File: config.mk
export PLATFORM = ihp-sg13g2
export DESIGN_NAME = vga_scaled_out
export DESIGN_NICKNAME = d
export VERILOG_FILES = /design/src/rtl/vga_pkg.sv /design/src/rtl/vga_timing.sv /design/src/rtl/vga_scaled_out.sv
export SDC_FILE = /design/constraint.sdc
export NUM_CORES = 1
export LEC_CHECK = 0
export BUFFER_PORTS_ARGS = -buffer_cell sg13g2_buf_2
export CAP_MARGIN = 20
export CORE_ASPECT_RATIO = 0.6
export CORE_MARGIN = 20
export CORE_UTILIZATION = 25
export DETAILED_ROUTE_END_ITERATION = 7
export GPL_TIMING_DRIVEN = 0
export HOLD_SLACK_MARGIN = 0.15
export PLACE_DENSITY = 0.39
export SLEW_MARGIN = 20
export SYNTH_ARGS = -nofsm -noshare
export SYNTH_HDL_FRONTEND = slang
export SYNTH_SLANG_ARGS = --single-unit
File: constraint.sdc
create_clock -name pixel_clk_i -period 1.7 [get_ports pixel_clk_i]
set_clock_uncertainty 0.2 [all_clocks]
set_input_delay 0.17 -clock pixel_clk_i [delete_from_list [all_inputs] [get_ports pixel_clk_i]]
set_output_delay 0.17 -clock pixel_clk_i [all_outputs]
set_load 0.02 [all_outputs]
File: src/rtl/vga_pkg.sv
// Shared definitions for the VGA timing generator and the scaled framebuffer output.
// Holds the named timing sets, the per-stage flag bundle carried down the output
// pipeline, a counter-width helper and the sync-level decode.
package vga_pkg;

   typedef struct packed {
      int unsigned h_sync;
      int unsigned h_back;
      int unsigned h_vis;
      int unsigned h_front;
      int unsigned v_sync;
      int unsigned v_back;
      int unsigned v_vis;
      int unsigned v_front;
   } vga_timing_t;

   // 64x32 upscaled into a 720-line raster, horizontally divided down.
   localparam vga_timing_t VGA_720P_LB = '{
      h_sync: 32'd4,  h_back: 32'd22, h_vis: 32'd128, h_front: 32'd11,
      v_sync: 32'd5,  v_back: 32'd60, v_vis: 32'd640, v_front: 32'd45
   };

   // Classic 640x480 @ 60 Hz.
   localparam vga_timing_t VGA_640X480 = '{
      h_sync: 32'd96, h_back: 32'd48, h_vis: 32'd640, h_front: 32'd16,
      v_sync: 32'd2,  v_back: 32'd33, v_vis: 32'd480, v_front: 32'd10
   };

   // Sync, blank and marker flags that travel together through the pipeline.
   typedef struct packed {
      logic hsync;
      logic vsync;
      logic hblank;
      logic vblank;
      logic fstart;
      logic vbstart;
   } vga_flags_t;

   // Bits needed to hold 0..n-1, never less than one.
   function automatic int unsigned width_of(input int unsigned n);
      int unsigned w;
      if (n <= 32'd1) begin
         w = 32'd1;
      end else begin
         w = $clog2(n);
      end
      return w;
   endfunction

   // Sync pin level: active polarity while the counter sits in the sync region.
   function automatic logic sync_level(input int unsigned cnt, input int unsigned sync_w,
                                       input logic pol);
      logic lvl;
      if (cnt < sync_w) begin
         lvl = pol;
      end else begin
         lvl = ~pol;
      end
      return lvl;
   endfunction

endpackage

File: src/rtl/vga_timing.sv
// Stage-0 raster timing: horizontal/vertical counters plus region and sync decode.
// Ports: clk_i/rst_i (async active-high); h_cnt_o/v_cnt_o current position;
// h_vis_o/v_vis_o visible-region flags; h_last_o/v_last_o last pixel / last line;
// hsync_o/vsync_o sync levels for the current position.
module vga_timing
   import vga_pkg::*;
#(
   parameter int unsigned H_SYNC     = 32'd4,
   parameter int unsigned H_BACK     = 32'd22,
   parameter int unsigned H_VIS      = 32'd128,
   parameter int unsigned H_FRONT    = 32'd11,
   parameter int unsigned V_SYNC     = 32'd5,
   parameter int unsigned V_BACK     = 32'd60,
   parameter int unsigned V_VIS      = 32'd640,
   parameter int unsigned V_FRONT    = 32'd45,
   parameter logic        H_SYNC_POL = 1'b0,
   parameter logic        V_SYNC_POL = 1'b0,
   parameter int unsigned HW         = width_of(H_SYNC + H_BACK + H_VIS + H_FRONT + 32'd1),
   parameter int unsigned VW         = width_of(V_SYNC + V_BACK + V_VIS + V_FRONT + 32'd1)
) (
   input  logic          clk_i,
   input  logic          rst_i,
   output logic [HW-1:0] h_cnt_o,
   output logic [VW-1:0] v_cnt_o,
   output logic          h_vis_o,
   output logic          v_vis_o,
   output logic          h_last_o,
   output logic          v_last_o,
   output logic          hsync_o,
   output logic          vsync_o
);

   localparam int unsigned H_TOTAL = H_SYNC + H_BACK + H_VIS + H_FRONT;
   localparam int unsigned V_TOTAL = V_SYNC + V_BACK + V_VIS + V_FRONT;

   // Widths carry one spare count so the visible-region end never overflows.
   localparam logic [HW-1:0] H_LAST   = HW'(H_TOTAL - 32'd1);
   localparam logic [HW-1:0] H_VIS_LO = HW'(H_SYNC + H_BACK);
   localparam logic [HW-1:0] H_VIS_HI = HW'(H_SYNC + H_BACK + H_VIS);
   localparam logic [VW-1:0] V_LAST   = VW'(V_TOTAL - 32'd1);
   localparam logic [VW-1:0] V_VIS_LO = VW'(V_SYNC + V_BACK);
   localparam logic [VW-1:0] V_VIS_HI = VW'(V_SYNC + V_BACK + V_VIS);

   logic [HW-1:0] h_cnt_q, h_cnt_d;
   logic [VW-1:0] v_cnt_q, v_cnt_d;

   assign h_cnt_o  = h_cnt_q;
   assign v_cnt_o  = v_cnt_q;
   assign h_last_o = (h_cnt_q == H_LAST);
   assign v_last_o = (v_cnt_q == V_LAST);
   assign h_vis_o  = (h_cnt_q >= H_VIS_LO) && (h_cnt_q < H_VIS_HI);
   assign v_vis_o  = (v_cnt_q >= V_VIS_LO) && (v_cnt_q < V_VIS_HI);
   assign hsync_o  = sync_level(32'(h_cnt_q), H_SYNC, H_SYNC_POL);
   assign vsync_o  = sync_level(32'(v_cnt_q), V_SYNC, V_SYNC_POL);

   // Next raster position: h wraps every line, v steps on each h wrap.
   always_comb begin
      h_cnt_d = h_cnt_q;
      v_cnt_d = v_cnt_q;
      if (h_last_o) begin
         h_cnt_d = '0;
         if (v_last_o) begin
            v_cnt_d = '0;
         end else begin
            v_cnt_d = v_cnt_q + VW'(1);
         end
      end else begin
         h_cnt_d = h_cnt_q + HW'(1);
      end
   end

   // Raster position registers.
   always_ff @(posedge clk_i or posedge rst_i) begin
      if (rst_i) begin
         h_cnt_q <= '0;
         v_cnt_q <= '0;
      end else begin
         h_cnt_q <= h_cnt_d;
         v_cnt_q <= v_cnt_d;
      end
   end

endmodule

File: src/rtl/vga_scaled_out.sv
// Parametrised VGA output that integer-upscales a DISP_W x DISP_H framebuffer.
// Ports: pixel_clk_i/rst_i (async active-high); fb_addr_o/fb_rd_en_o read port,
// fb_data_i returned one clock later; color_o, hsync_o, vsync_o, in_hblank_o,
// in_vblank_o video outputs, all two clocks behind the raster counters;
// frame_start_o pulse at output (0,0); vblank_start_o pulse on first front-porch line.
module vga_scaled_out
   import vga_pkg::*;
#(
   parameter int unsigned H_SYNC     = 32'd4,
   parameter int unsigned H_BACK     = 32'd22,
   parameter int unsigned H_VIS      = 32'd128,
   parameter int unsigned H_FRONT    = 32'd11,
   parameter int unsigned V_SYNC     = 32'd5,
   parameter int unsigned V_BACK     = 32'd60,
   parameter int unsigned V_VIS      = 32'd640,
   parameter int unsigned V_FRONT    = 32'd45,
   parameter int unsigned DISP_W     = 32'd64,
   parameter int unsigned DISP_H     = 32'd32,
   parameter int unsigned SCALE_X    = 32'd2,
   parameter int unsigned SCALE_Y    = 32'd20,
   parameter int unsigned COLOR_W    = 32'd1,
   parameter logic        H_SYNC_POL = 1'b0,
   parameter logic        V_SYNC_POL = 1'b0
) (
   input  logic                             pixel_clk_i,
   input  logic                             rst_i,
   output logic [$clog2(DISP_W*DISP_H)-1:0] fb_addr_o,
   output logic                             fb_rd_en_o,
   input  logic [COLOR_W-1:0]               fb_data_i,
   output logic [COLOR_W-1:0]               color_o,
   output logic                             hsync_o,
   output logic                             vsync_o,
   output logic                             in_hblank_o,
   output logic                             in_vblank_o,
   output logic                             frame_start_o,
   output logic                             vblank_start_o
);

   localparam int unsigned HW     = width_of(H_SYNC + H_BACK + H_VIS + H_FRONT + 32'd1);
   localparam int unsigned VW     = width_of(V_SYNC + V_BACK + V_VIS + V_FRONT + 32'd1);
   localparam int unsigned COL_W  = $clog2(DISP_W);
   localparam int unsigned ROW_W  = $clog2(DISP_H);
   localparam int unsigned ADDR_W = COL_W + ROW_W;
   localparam int unsigned SX_W   = width_of(SCALE_X);
   localparam int unsigned SY_W   = width_of(SCALE_Y);

   localparam logic [SX_W-1:0] SX_LAST = SX_W'(SCALE_X - 32'd1);
   localparam logic [SY_W-1:0] SY_LAST = SY_W'(SCALE_Y - 32'd1);
   localparam logic [VW-1:0]   V_VBS   = VW'(V_SYNC + V_BACK + V_VIS);

   localparam vga_flags_t FLAGS_RST = '{
      hsync: ~H_SYNC_POL, vsync: ~V_SYNC_POL, hblank: 1'b1, vblank: 1'b1,
      fstart: 1'b0, vbstart: 1'b0
   };

   if (H_VIS != DISP_W * SCALE_X) begin : g_chk_hvis
      $fatal(1, "vga_scaled_out: H_VIS must equal DISP_W*SCALE_X");
   end
   if (V_VIS != DISP_H * SCALE_Y) begin : g_chk_vvis
      $fatal(1, "vga_scaled_out: V_VIS must equal DISP_H*SCALE_Y");
   end
   if ((DISP_W < 32'd2) || ((DISP_W & (DISP_W - 32'd1)) != 32'd0) ||
       (DISP_H < 32'd2) || ((DISP_H & (DISP_H - 32'd1)) != 32'd0)) begin : g_chk_pow2
      $fatal(1, "vga_scaled_out: DISP_W and DISP_H must be powers of 2");
   end

   logic [HW-1:0] h_cnt_s;
   logic [VW-1:0] v_cnt_s;
   logic          h_vis_s, v_vis_s, h_last_s, v_last_s, hsync_s, vsync_s, vis0_s;

   vga_timing #(
      .H_SYNC(H_SYNC), .H_BACK(H_BACK), .H_VIS(H_VIS), .H_FRONT(H_FRONT),
      .V_SYNC(V_SYNC), .V_BACK(V_BACK), .V_VIS(V_VIS), .V_FRONT(V_FRONT),
      .H_SYNC_POL(H_SYNC_POL), .V_SYNC_POL(V_SYNC_POL), .HW(HW), .VW(VW)
   ) u_timing (
      .clk_i    (pixel_clk_i),
      .rst_i    (rst_i),
      .h_cnt_o  (h_cnt_s),
      .v_cnt_o  (v_cnt_s),
      .h_vis_o  (h_vis_s),
      .v_vis_o  (v_vis_s),
      .h_last_o (h_last_s),
      .v_last_o (v_last_s),
      .hsync_o  (hsync_s),
      .vsync_o  (vsync_s)
   );

   logic [SX_W-1:0]   sx_q, sx_d;
   logic [COL_W-1:0]  col_q, col_d;
   logic [SY_W-1:0]   sy_q, sy_d;
   logic [ROW_W-1:0]  row_q, row_d;
   logic [ADDR_W-1:0] addr_hold_q;
   vga_flags_t        flags0_s, flags1_q, flags2_q;
   logic              vis1_q;
   logic [COLOR_W-1:0] color_d, color_q;

   assign vis0_s = h_vis_s && v_vis_s;

   // Scaler: source coordinates step by counting repeats, so no divide is needed.
   // col/row wrap naturally to 0 because H_VIS/V_VIS are exact multiples.
   always_comb begin
      sx_d  = sx_q;
      col_d = col_q;
      sy_d  = sy_q;
      row_d = row_q;
      if (vis0_s) begin
         if (sx_q == SX_LAST) begin
            sx_d  = '0;
            col_d = col_q + COL_W'(1);
         end else begin
            sx_d  = sx_q + SX_W'(1);
         end
      end else begin
         sx_d  = '0;
         col_d = '0;
      end
      if (h_last_s) begin
         if (v_last_s || !v_vis_s) begin
            sy_d  = '0;
            row_d = '0;
         end else if (sy_q == SY_LAST) begin
            sy_d  = '0;
            row_d = row_q + ROW_W'(1);
         end else begin
            sy_d  = sy_q + SY_W'(1);
         end
      end else begin
         sy_d  = sy_q;
         row_d = row_q;
      end
   end

   // Scaler coordinate registers.
   always_ff @(posedge pixel_clk_i or posedge rst_i) begin
      if (rst_i) begin
         sx_q  <= '0;
         col_q <= '0;
         sy_q  <= '0;
         row_q <= '0;
      end else begin
         sx_q  <= sx_d;
         col_q <= col_d;
         sy_q  <= sy_d;
         row_q <= row_d;
      end
   end

   // The read port is aligned with stage 0 so that RAM data meets the stage-1 flags;
   // outside the visible area the address holds the last one issued.
   assign fb_rd_en_o = vis0_s;
   assign fb_addr_o  = vis0_s ? {row_q, col_q} : addr_hold_q;

   // Address hold register for blank periods.
   always_ff @(posedge pixel_clk_i or posedge rst_i) begin
      if (rst_i) begin
         addr_hold_q <= '0;
      end else begin
         addr_hold_q <= fb_addr_o;
      end
   end

   // Stage-0 flag bundle decoded from the raster position.
   always_comb begin
      flags0_s         = FLAGS_RST;
      flags0_s.hsync   = hsync_s;
      flags0_s.vsync   = vsync_s;
      flags0_s.hblank  = ~h_vis_s;
      flags0_s.vblank  = ~v_vis_s;
      flags0_s.fstart  = (h_cnt_s == '0) && (v_cnt_s == '0);
      flags0_s.vbstart = (h_cnt_s == '0) && (v_cnt_s == V_VBS);
   end

   // Blank forcing: RAM data is only trusted when the stage-1 position is visible.
   always_comb begin
      color_d = '0;
      if (vis1_q) begin
         color_d = fb_data_i;
      end else begin
         color_d = '0;
      end
   end

   // Stage 1 (flags wait for RAM) and stage 2 (registered outputs).
   always_ff @(posedge pixel_clk_i or posedge rst_i) begin
      if (rst_i) begin
         flags1_q <= FLAGS_RST;
         vis1_q   <= 1'b0;
         flags2_q <= FLAGS_RST;
         color_q  <= '0;
      end else begin
         flags1_q <= flags0_s;
         vis1_q   <= vis0_s;
         flags2_q <= flags1_q;
         color_q  <= color_d;
      end
   end

   assign color_o        = color_q;
   assign hsync_o        = flags2_q.hsync;
   assign vsync_o        = flags2_q.vsync;
   assign in_hblank_o    = flags2_q.hblank;
   assign in_vblank_o    = flags2_q.vblank;
   assign frame_start_o  = flags2_q.fstart;
   assign vblank_start_o = flags2_q.vbstart;

endmodule

# Word level (Yosys, flattened, before mapping)
# Index checks and enable logic that the tools add are counted.
[totals]
ff_bits = 60
input_bits = 3
output_inout_bits = 19
wordCells = 65
[op_classes]
add_sub_neg = 6
magnitude_cmp = 6
eq_ne = 5
mux = 14
bitwise_logic = 2
n_reduce_logical = 11
[ops]
columns = ["operator", "n"]
rows = [
  ["equality test 10 bit, second input constant", 2],
  ["2-to-1 mux 5 bit", 4],
  ["2-to-1 mux 6 bit", 2],
  ["2-to-1 mux 11 bit", 1],
  ["adder 10 x 1 -> 10 bit, second input constant", 1],
  ["adder 5 x 1 -> 5 bit, second input constant", 2],
  [">= comparator 10 x 7 -> 1 bit, second input constant", 1],
  ["logical NOT 10 bit", 1],
  ["< comparator 10 bit, second input constant", 1],
  ["< comparator 10 x 3 -> 1 bit, second input constant", 1],
  ["2-to-1 mux 10 bit", 1],
  ["adder 8 x 1 -> 8 bit, second input constant", 1],
  ["equality test 8 bit, second input constant", 1],
  [">= comparator 8 x 5 -> 1 bit, second input constant", 1],
  ["logical NOT 8 bit", 1],
  ["< comparator 8 x 3 -> 1 bit, second input constant", 1],
  ["< comparator 8 bit, second input constant", 1],
  ["2-to-1 mux 8 bit", 1],
  ["adder 6 x 1 -> 6 bit, second input constant", 1],
  ["equality test 5 bit, second input constant", 1],
  ["logical AND 1 bit", 5],
  ["2-to-1 mux 1 bit", 5],
  ["!= test 2 x 1 -> 1 bit, second input constant", 1],
  ["NOT 1 bit", 2],
  ["5 further kinds", 5],
]

# Logic depth before layout (Yosys ltp)
# Gate-level depths: netlist (run 1).
[logic_depth]
word_depth = 6
mapped_depth = 9
ltp_nobuf = 6

# By module
# Synthesis (run 1) repeated with hierarchy kept, for this count alone.
[hier_totals]
cells_unflattened = 253
area_unflattened_um2 = 4869.8
[by_module_without_submodules]
columns = ["mod", "instances", "cells_per_inst", "area_each_um2", "seq_area_each_um2"]
rows = [
  ["vga_scaled_out", 1, 148, 3080.8, 2057.5],
  ["vga_timing", 1, 105, 1789.0, 881.8],
]

# Worst setup path after synthesis (run 1)
# Ideal clock, no wire load.
[synth_timing]
path_kind = "flip-flop to output port"
from = "register u_timing.v_cnt_q[0] (netlist: u_timing.v_cnt_o[0])"
to = "output port fb_addr_o[8]"
t_arrival_ps = 1116
slack_ps = 214
stages_incl_launch_ff = 10
n_path_buf = 3
cell_sequence = "dfrbpq_1 -> buf_4 -> nor4_1 -> a221oi_1 -> a21o_2 -> inv_4 -> nand2_1 -> buf_4 -> buf_8 -> mux2_1"
[synth_via]
elab_chain_len = 4
word_cells_on_any_way = 5
classes_between = "order compare (2); mux (1); reduce/logical (2)"
[synth_lines]
columns = ["item", "line", "source"]
rows = [
  ["start: declaration", "vga_timing.sv:45", "logic [VW-1:0] v_cnt_q, v_cnt_d;"],
  ["start signal: assignment", "vga_timing.sv:79", "v_cnt_q <= v_cnt_d;"],
  [">= comparator 10 x 7 -> 1 bit / < comparator 10 bit (equally long branches)", "vga_timing.sv:52", "assign v_vis_o = (v_cnt_q >= V_VIS_LO) && (v_cnt_q < V_VIS_HI);"],
  ["logical AND 1 bit (*)", "vga_timing.sv:52", ""],
  ["logical AND 1 bit (*)", "vga_scaled_out.sv:97", "assign vis0_s = h_vis_s && v_vis_s;"],
  ["2-to-1 mux 11 bit (*)", "vga_scaled_out.sv:151", "assign fb_addr_o = vis0_s ? {row_q, col_q} : addr_hold_q;"],
  ["end: declaration", "vga_scaled_out.sv:27", "output logic [$clog2(DISP_W*DISP_H)-1:0] fb_addr_o,"],
]
# Every way passes the cells marked *; elsewhere a longest branch is shown, timed or not.

# Worst setup path after layout (run 1)
[layout_timing]
from = "register u_timing.v_cnt_q[5] (netlist: u_timing.v_cnt_o[5])"
to = "output port fb_addr_o[6]"
# The elaborated chain is that of the path after synthesis.

==> flow_summary.toml, run 1 <==
[outcome]
status = "finished, violations left"
violations = "fanout limit, setup timing"

[yosys]
synth_comb_area_leader = "simple AND/OR/NAND/NOR gates"
yosysMostFrequentCell = "dfrbpq_1"
syn_inst = 236
syn-cell-area_um2 = 4760
synth-compound-area-share = 0.0510
yosysWarnings = 1
synth_flop_cell = "dfrbpq_1"
yosys.cell_types.count = 29
yosysTopAreaCell = "dfrbpq_1"
synth_seq_cells = 60
synth_nets = 239
synth_common_cells = "60 x dfrbpq_1, 29 x nor2_1, 19 x inv_1, 17 x nand2_1"
synthMuxAreaShare = 0.0457
synthTopCellsByArea = "dfrbpq_1 62%, mux2_1 4.6%, nor2_1 4.4%, xnor2_1 3.7%, xor2_1 3.7%"
synth_top_area_share = 0.617
syn_avg_cell_area_um2 = 20.2
yosysSeqAreaShare = 0.617
synthSimpleGateAreaFrac = 0.173
synth-xor-area-share = 0.0731

[final_layout]
postLayoutCoreUtil = 0.374
antenna-diode-count = 0
stdcell_area_um2 = 6770
nets = 349
syn_to_final_growth_pct = 42.2
fillers = 1139
drive_gt1_frac = 0.187

[power]
swShare = 0.141
ir_drop_v = 0.00898
power.leakage_uw = 0.764
pwr-share-seq = 0.490
clkPwrFrac = 0.503
power.internal_uw = 3310
power_density_nw_per_um2 = 569
pwr-share-comb = 0.007
netSwitchingPower_uw = 544

[floorplanning]
n_tap_cell = 0
core_um2 = 18100
num_io_pins = 22
die_h_um = 147
die_w_um = 218
start_util = 0.263
die_area_um2 = 32100
rows = 27

[worst_setup_path]
worst_setup_path_end_kind = "output pin"
crit_fanout = 7
crit_type = "register to output pin"
worstSetupStartpointType = "register"
critical_path_required_ns = 1.33
cp.arrival_ns = 1.50

[timing]
hold_ws_ns = 0.140
period_minus_slack_ns = 1.87
finalHoldViolCount = 0
finalMaxSlewViolations = 0
relSlewSlack = 0.840
finalCritPeriodShare = 1.10
setup_ws_ns = -0.175
setup_tns_ns = -2.03
drv_fanout = 1
finalSetupViolCount = 12
rsz0062_at_grt = "yes"
max_freq_mhz = 533
worst_pin_slew_ns = 0.400

[clock_tree]
clk_pin_slew_ns = 0.03
tritoncts = "built"
cts_buffers = 17
htree_levels = 4
clockBufferDepth = 2
cts-root-buf = "buf_8"
cts.sinks = 60
clk_latency_ns = 0.29

[route]
drt_iter0_markers = 67
drc_errors = 0
drt_first_pass_iters = 4
wl_per_cell_um = 24.5
vias = 1965
avgViaCountPerCell = 5.65
routed_wl_mm = 8.54
final_antenna_net_count = 0

[grt]
antenna_found_initial = 0
grt_max_degree = 17
grt_util_all_layers = 0.0373
grt_pass1_wl_mm = 13.2
grt_overflow = 0
grt_pass1_vias = 2097

[placed_design]
io_buffer_count = 21
place_congestion = 0.467
pre_cts_ws_ns = -0.519
dpl-instance-area_um2 = 5050
dp_hpwl_mm = 5.56

[flow_run]
drv_cap = 0

[worst_hold_path]
hp-class = "register to register"
power groups by stage:
stage	clock, uW	combinational [uW]	sequential, uW
floorplan	0	13.1	1910
global placement	0	20.6	1910
finish	1940	26.9	1890
global route	2020	30.8	1890
detailed placement	0	25.5	1900
CTS	1960	28.6	1890
path summary, 6_finish.rpt:
check,start,to,slack [ns],cells past startpoint
worst max-delay path,u_timing.v_cnt_o[5],fb_addr_o[6],-0.17,10
worst min-delay path,u_timing.v_cnt_o[6],u_timing.v_cnt_o[7],0.14,2
worst max register to register,u_timing.v_cnt_o[5],sy_q[2],0.11,8
worst min register to register,u_timing.v_cnt_o[6],u_timing.v_cnt_o[7],0.14,2
max in group asynchronous,rst_i,flags1_q[2],0.27,6
min in group asynchronous,rst_i,sy_q[1],0.46,4
flip-flops by register name (all words and copies together), names as in the netlist:
register and cells:
sx_q 1, in_hblank_o 1, addr_hold_q 11, color_o 1, in_vblank_o 1, vblank_start_o 1
vsync_o 1, vis1_q 1, frame_start_o 1, flags1_q 6, col_q 6, hsync_o 1
row_q 5, u_timing.h_cnt_o 8, sy_q 5, u_timing.v_cnt_o 10
critical path: stages, from the launching register on:
cell and delay [ns]:
dfrbpq_2 0.18, nor3_2 0.16, buf_1 0.12, a21o_1 0.11, a21o_2 0.12, inv_4 0.03, nand2_2 0.06, buf_16 0.09
buf_16 0.07, mux2_1 0.16, buf_2 0.11
cells by family after synthesis:
family,after synthesis
compound gates,24
xor+xnor,24
buf+inv,26
flops,60
mux,12
simple gates,90
routing by layer:
metal | GRT usage | wire length, um | share of wire | vias up
Metal1 | - | - | - | 1069
Metal3 | 0.0717 | 4450 | 0.52 | 18
Metal4 | 0 | 101 | 0.012 | 0
Metal5 | 0 | 0 | 0 | -
Metal2 | 0.0778 | 3990 | 0.47 | 878
cell type report:
cell class | instances | area (um^2) | area share
clock inverters | 4 | 21.8 | 0.00321
plain buffers | 3 | 61.7 | 0.00911
clock buffers | 17 | 749 | 0.111
flip-flops and latches | 60 | 2950 | 0.436
repair buffers | 94 | 1210 | 0.179
inverters | 20 | 120 | 0.0177
multi-input cells | 150 | 1660 | 0.245
through the flow:
step	std cells	total power, uW
after floorplan	236	1920
after global placement	257	1930
after detailed placement	270	1930
after CTS	340	3880
after global routing	348	3940
final	348	3850
what timing repair did:
item / 4_1_cts / 5_1_grt
pin swaps: 5 / 3
endpoints found under the hold margin: 31 / 0
hold buffers: 29 / 0
setup endpoints to repair: 30 / 18
gates resized for setup: 28 / 11
setup buffers: 20 / 13
cell usage in the layout (no fill, tap or decap), drive strengths merged, types with 7 or more instances in the layout:
master,synthesis,routed
a21oi,7,7
inv,20,24
dlygate4sd3,0,29
nor2,29,29
mux2,12,12
o21ai,11,11
nand2,17,17
xnor2,12,12
dfrbpq,60,60
nand3,9,9
xor2,12,12
nand4,8,8
nor4,9,9
buf,6,85
Power figures use the tool's default switching activity.
==> inputs of run 2 (changes only) <==
Settings changed: PLACE_DENSITY 0.39 to 0.38.
Clock period 1.7 ns to 1.9 ns, I/O delays scaled along.
==> flow_summary.toml, run 2 (same netlist as run 1, synthesis figures left out) <==
[outcome]
status = "finished, violations left"
violations = "fanout limit, setup timing"

[route]
avgViaCountPerCell = 5.54
wirelength_metal2_mm = 4.25
routed_wl_mm = 8.64
drc_errors = 0
final_antenna_net_count = 0
metal4_length_um = 62
drt_first_pass_iters = 4
metal3_length_mm = 4.32
drt_iter0_markers = 65
vias = 1951
wl_per_cell_um = 24.5

[clock_tree]
cts_buffers = 17
clockBufferDepth = 2
cts-root-buf = "buf_8"
clk_pin_slew_ns = 0.03
cts.sinks = 60
tritoncts = "built"
htree_levels = 4
clk_latency_ns = 0.29

[worst_setup_path]
crit_type = "register to output pin"
r2r_cells = 10
r2r_setup_slack_ns = 0.10
timing.rr.end = "addr_hold_q[2]"
worstReg2RegStart = "u_timing.v_cnt_o[1]"
crit_top_cell = "buf_16"
crit_slowest_cell = "dfrbpq_2"
cp.arrival_ns = 1.54
path_cells = "nor4_2, a221oi_1, a21o_2, inv_4, nand2_2, buf_16, buf_16, buf_16, mux2_2, buf_8"
crit_path_max_incr_delay_ns = 0.20
crit_fanout = 5
worst_setup_path_end_kind = "output pin"
critical_path_required_ns = 1.51
worstSetupStartpointType = "register"

[placed_design]
dp_hpwl_mm = 5.79
dp_cells = 271
place_congestion = 0.463
io_buffer_count = 21

[timing]
rsz0062_at_grt = "yes"
max_freq_mhz = 519
finalHoldViolCount = 0
drv_fanout = 1
finalCritPeriodShare = 1.01
period_minus_slack_ns = 1.93
finalSetupViolCount = 3
finalMaxSlewViolations = 0
worst_pin_slew_ns = 0.386
setup_tns_ns = -0.0349
relSlewSlack = 0.846
setup_ws_ns = -0.0270

[power]
ir_drop_v = 0.00595
power_density_nw_per_um2 = 507
power_uw = 3440
power.leakage_uw = 0.766

[floorplanning]
n_tap_cell = 0
die_h_um = 147
core_um2 = 18100
die_area_um2 = 32100
num_io_pins = 22
die_w_um = 218
start_util = 0.263
rows = 27

[final_layout]
nets = 353
top_register = "addr_hold_q"
final_cell_mix = "55 x dfrbpq_1, 40 x buf_1, 32 x dlygate4sd3_1, 28 x nor2_1, 22 x inv_1"
largest_register_ffs = 11
antenna-diode-count = 0
syn_to_final_growth_pct = 42.6
drive_gt1_frac = 0.182
final_common_cell = "dfrbpq_1"
fin_cells = 352

[grt]
grt_pass1_wl_mm = 13.5
antenna_found_initial = 0
grt_max_degree = 17
grt_overflow = 0
grt_pass1_vias = 2142
grt_util_all_layers = 0.0384

[worst_hold_path]
min_delay_path_depth = 2
hp-class = "register to register"
whs_endpoint = "row_q[1]"
hp-start = "row_q[1]"

[flow_run]
drv_cap = 0
run 2: changes by cell type in the layout (fill, tap and decap cells not counted), moves of 2 or more:
cell and delta:
dfrbpq_2 -2, dlygate4sd3_1 +3, buf_8 -3, mux2_2 +2
buf_1 +2, dfrbpq_1 +2, mux2_1 -2
run 2: how the worst max path moves through the flow:
stage	cells after the start	from	endpoint
6_report	10	u_timing.v_cnt_o[8]	fb_addr_o[9]
5_1_grt	10	u_timing.v_cnt_o[8]	fb_addr_o[9]
4_1_cts	12	u_timing.v_cnt_o[0]	fb_addr_o[9]
3_5_place_dp	12	u_timing.v_cnt_o[0]	fb_addr_o[9]
3_3_place_gp	2	rst_i	u_timing.v_cnt_o[2]
2_1_floorplan	1	rst_i	addr_hold_q[0]
run 2: through the flow:
step / hold slack, ns / util / setup slack (ns) / cell area, um^2
after global routing: 0.161 / 0.375 / -0.142 / 6790
after global placement: -0.0159 / 0.273 / -0.385 / 4950
after detailed placement: -0.0158 / 0.279 / -0.343 / 5050
final: 0.147 / 0.375 / -0.0270 / 6790
after floorplan: -0.0164 / - / 0.250 / 4760
after CTS: 0.151 / 0.370 / -0.0671 / 6710
run 2: worst max-delay path, delay by kind of cell, from the launching register on:
| kind | cells | cell delay (ns) |
|---|---|---|
| buffers and inverters | 5 | 0.36 |
| AOI/OAI and AO/OA | 2 | 0.29 |
| and+or+nand+nor | 2 | 0.24 |
| DFF | 1 | 0.20 |
| muxes | 1 | 0.15 |
run 2: layout make-up:
cell class,instances,area (um^2)
Fill cell,1113,11300
Timing Repair Buffer,97,1220
Multi-Input combinational cell,150,1660
Clock buffer,17,749
Sequential cell,60,2950
Buffer,4,68.9
Inverter,20,116
Clock inverter,4,21.8
run 2: timing repair:
item	CTS	global route
hold buffers	31	1
resized for setup	25	7
hold endpoints to repair	28	1
pin swaps	4	2
setup endpoints to repair	20	23
setup buffers	22	10
run 2: metal layers:
metal / global-route usage / vias up / part of all wire
Metal1: - / 1077 / -
Metal2: 0.0819 / 858 / 0.49
Metal3: 0.0724 / 16 / 0.50
Metal4: 0 / 0 / 0.0072
Metal5: 0 / - / 0
run 2: report_power, final:
part	total, uW	internal (uW)	switching, uW
registers	1690	1690	0
clock network	1730	1260	465
logic	25.1	6.40	18.6
==> inputs of run 3 (changes only) <==
Settings changed: MAX_ROUTING_LAYER set to Metal4, PLACE_DENSITY 0.38 to 0.37, SYNTH_HIERARCHICAL set to 1.
Clock period 1.9 ns to 2.35 ns, I/O delays scaled along.
==> flow_summary.toml, run 3 <==
[outcome]
status = "finished, violations left"
violations = "fanout limit"

[floorplanning]
die_area_um2 = 32600
n_tap_cell = 0
num_io_pins = 22
die_w_um = 220
rows = 27
start_util = 0.265
die_h_um = 148
core_um2 = 18400

[power]
ir_drop_v = 0.00386
power.internal_uw = 2390
power_density_nw_per_um2 = 425
power.leakage_uw = 0.787
pwr-share-comb = 0.007
clkPwrFrac = 0.503
netSwitchingPower_uw = 397
swShare = 0.142
pwr-share-seq = 0.490

[clock_tree]
cts.sinks = 60
cts_buffers = 17
tritoncts = "built"
cts-root-buf = "buf_8"
htree_levels = 4
clk_pin_slew_ns = 0.03
clk_latency_ns = 0.29
clockBufferDepth = 2

[final_layout]
largest_register_ffs = 11
syn_to_final_growth_pct = 34.8
postLayoutCoreUtil = 0.357
seqCellArea_um2 = 2940
stdcell_area_um2 = 6570
final_cell_mix = "60 x dfrbpq_1, 35 x dlygate4sd3_1, 26 x nor2_1, 25 x buf_2, 22 x inv_1"
antenna-diode-count = 0
final_common_cell = "dfrbpq_1"
top_register = "addr_hold_q"
fin_cells = 349
drive_gt1_frac = 0.160
nets = 350
multiInputGateArea_um2 = 1780
fillers = 1164

[placed_design]
dp_cells = 291
place_congestion = 0.553
io_buffer_count = 21
dpl-instance-area_um2 = 5180
dp_hpwl_mm = 6.40

[worst_setup_path]
crit_slowest_cell = "or4_1"
crit_family = "buffers and inverters"
crit_type = "register to output pin"
path_cells = "buf_2, or4_1, o21ai_1, nor2_1, a221oi_1, buf_2, nand2_2, buf_1, buf_4, o21ai_1, buf_2"
critical_path_required_ns = 1.91
worst_setup_path_end_kind = "output pin"
worstReg2RegStart = "u_timing/h_cnt_o[7]"
crit_start = "u_timing/v_cnt_o[5]"
critPathBufInv = 5
cp.arrival_ns = 1.75
crit_top_cell = "buf_2"
worstSetupStartpointType = "register"
crit_path_max_incr_delay_ns = 0.20
crit_fanout = 8

[timing]
drv_fanout = 1
finalSetupViolCount = 0
finalCritPeriodShare = 0.930
relSlewSlack = 0.880
finalMaxSlewViolations = 0
max_freq_mhz = 458
finalHoldViolCount = 0
period_minus_slack_ns = 2.19
setup_tns_ns = 0
worst_pin_slew_ns = 0.300
rsz0062_at_grt = "yes"

[worst_hold_path]
hp-start = "u_timing/h_cnt_o[3]"
hp-class = "register to register"

[route]
routed_wl_mm = 9.05
wl_per_cell_um = 25.9
drt_first_pass_iters = 4
metal3_length_mm = 5.13
final_antenna_net_count = 0
wirelength_metal2_mm = 3.83
vias = 2052
drt_iter0_markers = 84
drc_errors = 0
metal4_length_um = 97
avgViaCountPerCell = 5.88

[yosys]
synth_seq_cells = 60
synth_nets = 256
yosysTopAreaCell = "dfrbpq_1"
syn-cell-area_um2 = 4870
yosys.cell_types.count = 34
synth_common_cells = "60 x dfrbpq_1, 26 x nor2_1, 20 x o21ai_1, 19 x nand2_1, 18 x inv_1"
yosysSeqAreaShare = 0.604
yosysMostFrequentCell = "dfrbpq_1"
synthTopCellsByArea = "dfrbpq_1 60%, nor2_1 3.9%, xnor2_1 3.9%, o21ai_1 3.7%, mux2_1 3.4%"
synth_top_area_share = 0.604
syn_avg_cell_area_um2 = 19.2
synth_flop_cell = "dfrbpq_1"
syn_inst = 253
yosysWarnings = 4

[grt]
antenna_found_initial = 0
grt_max_degree = 17
grt_overflow = 0
grt_pass1_vias = 2340
grt_pass1_wl_mm = 14.3
grt_util_all_layers = 0.0551

[flow_run]
drv_cap = 0
[run 3: final timing paths]
check,endpoint,slack (ns),cells after the start
worst max-delay path,fb_addr_o[8],0.16,11
worst min-delay path,u_timing/h_cnt_o[3],0.15,1
worst max register to register,row_q[4],0.17,10
worst min register to register,u_timing/h_cnt_o[3],0.15,1
max in group asynchronous,addr_hold_q[0],0.72,6
min in group asynchronous,u_timing/h_cnt_o[6],0.44,3
[run 3: what timing repair did]
action	4_1_cts	5_1_grt
gates resized for setup	3	5
hold buffers	35	0
pin swaps	0	0
endpoints found under the setup margin	8	7
setup buffers	2	0
hold endpoints to repair	31	0
[run 3: per-stage QoR]
step	setup slack (ns)	power, uW	hold slack, ns
floorplan	0.589	1390	-0.0164
global placement	0.180	1390	-0.0149
detailed placement	0.0299	1400	-0.0141
CTS	0.0287	2820	0.152
global route	-0.00551	2860	0.169
finish	0.165	2790	0.149
[run 3: cells by family (layout without fill, tap and decap cells)]
family	after synthesis	in the layout	share of synthesized area
AO/OA/AOI/OAI	33	33	0.0644
XOR/XNOR	18	18	0.0537
buffers and inverters	23	119	0.0324
flip-flops	60	60	0.604
multiplexers	10	10	0.0376
AND/OR/NAND/NOR	109	109	0.208
[run 3: per-layer routing]
layer / vias to the layer above / global-route usage / share of wire
Metal2: 921 / 0.0738 / 0.42
Metal4: 0 / 0.000551 / 0.011
Metal5: - / - / 0
Metal3: 23 / 0.0824 / 0.57
Metal1: 1108 / - / -
[run 3: final cells by class]
cell class / count / area share
inverter: 19 / 0.0160
buffer: 4 / 0.00829
multi-input combinational: 170 / 0.271
clock buffer: 17 / 0.114
sequential: 60 / 0.448
clock inverter: 4 / 0.00332
timing repair buffer: 75 / 0.140
[run 3: power groups by stage]
stage | combinational [uW] | clock (uW) | sequential [uW]
global placement | 15.6 | 0 | 1380
floorplan | 9.54 | 0 | 1380
global route | 23.3 | 1470 | 1360
detailed placement | 20.0 | 0 | 1380
CTS | 22.2 | 1430 | 1370
finish | 20.8 | 1400 | 1370
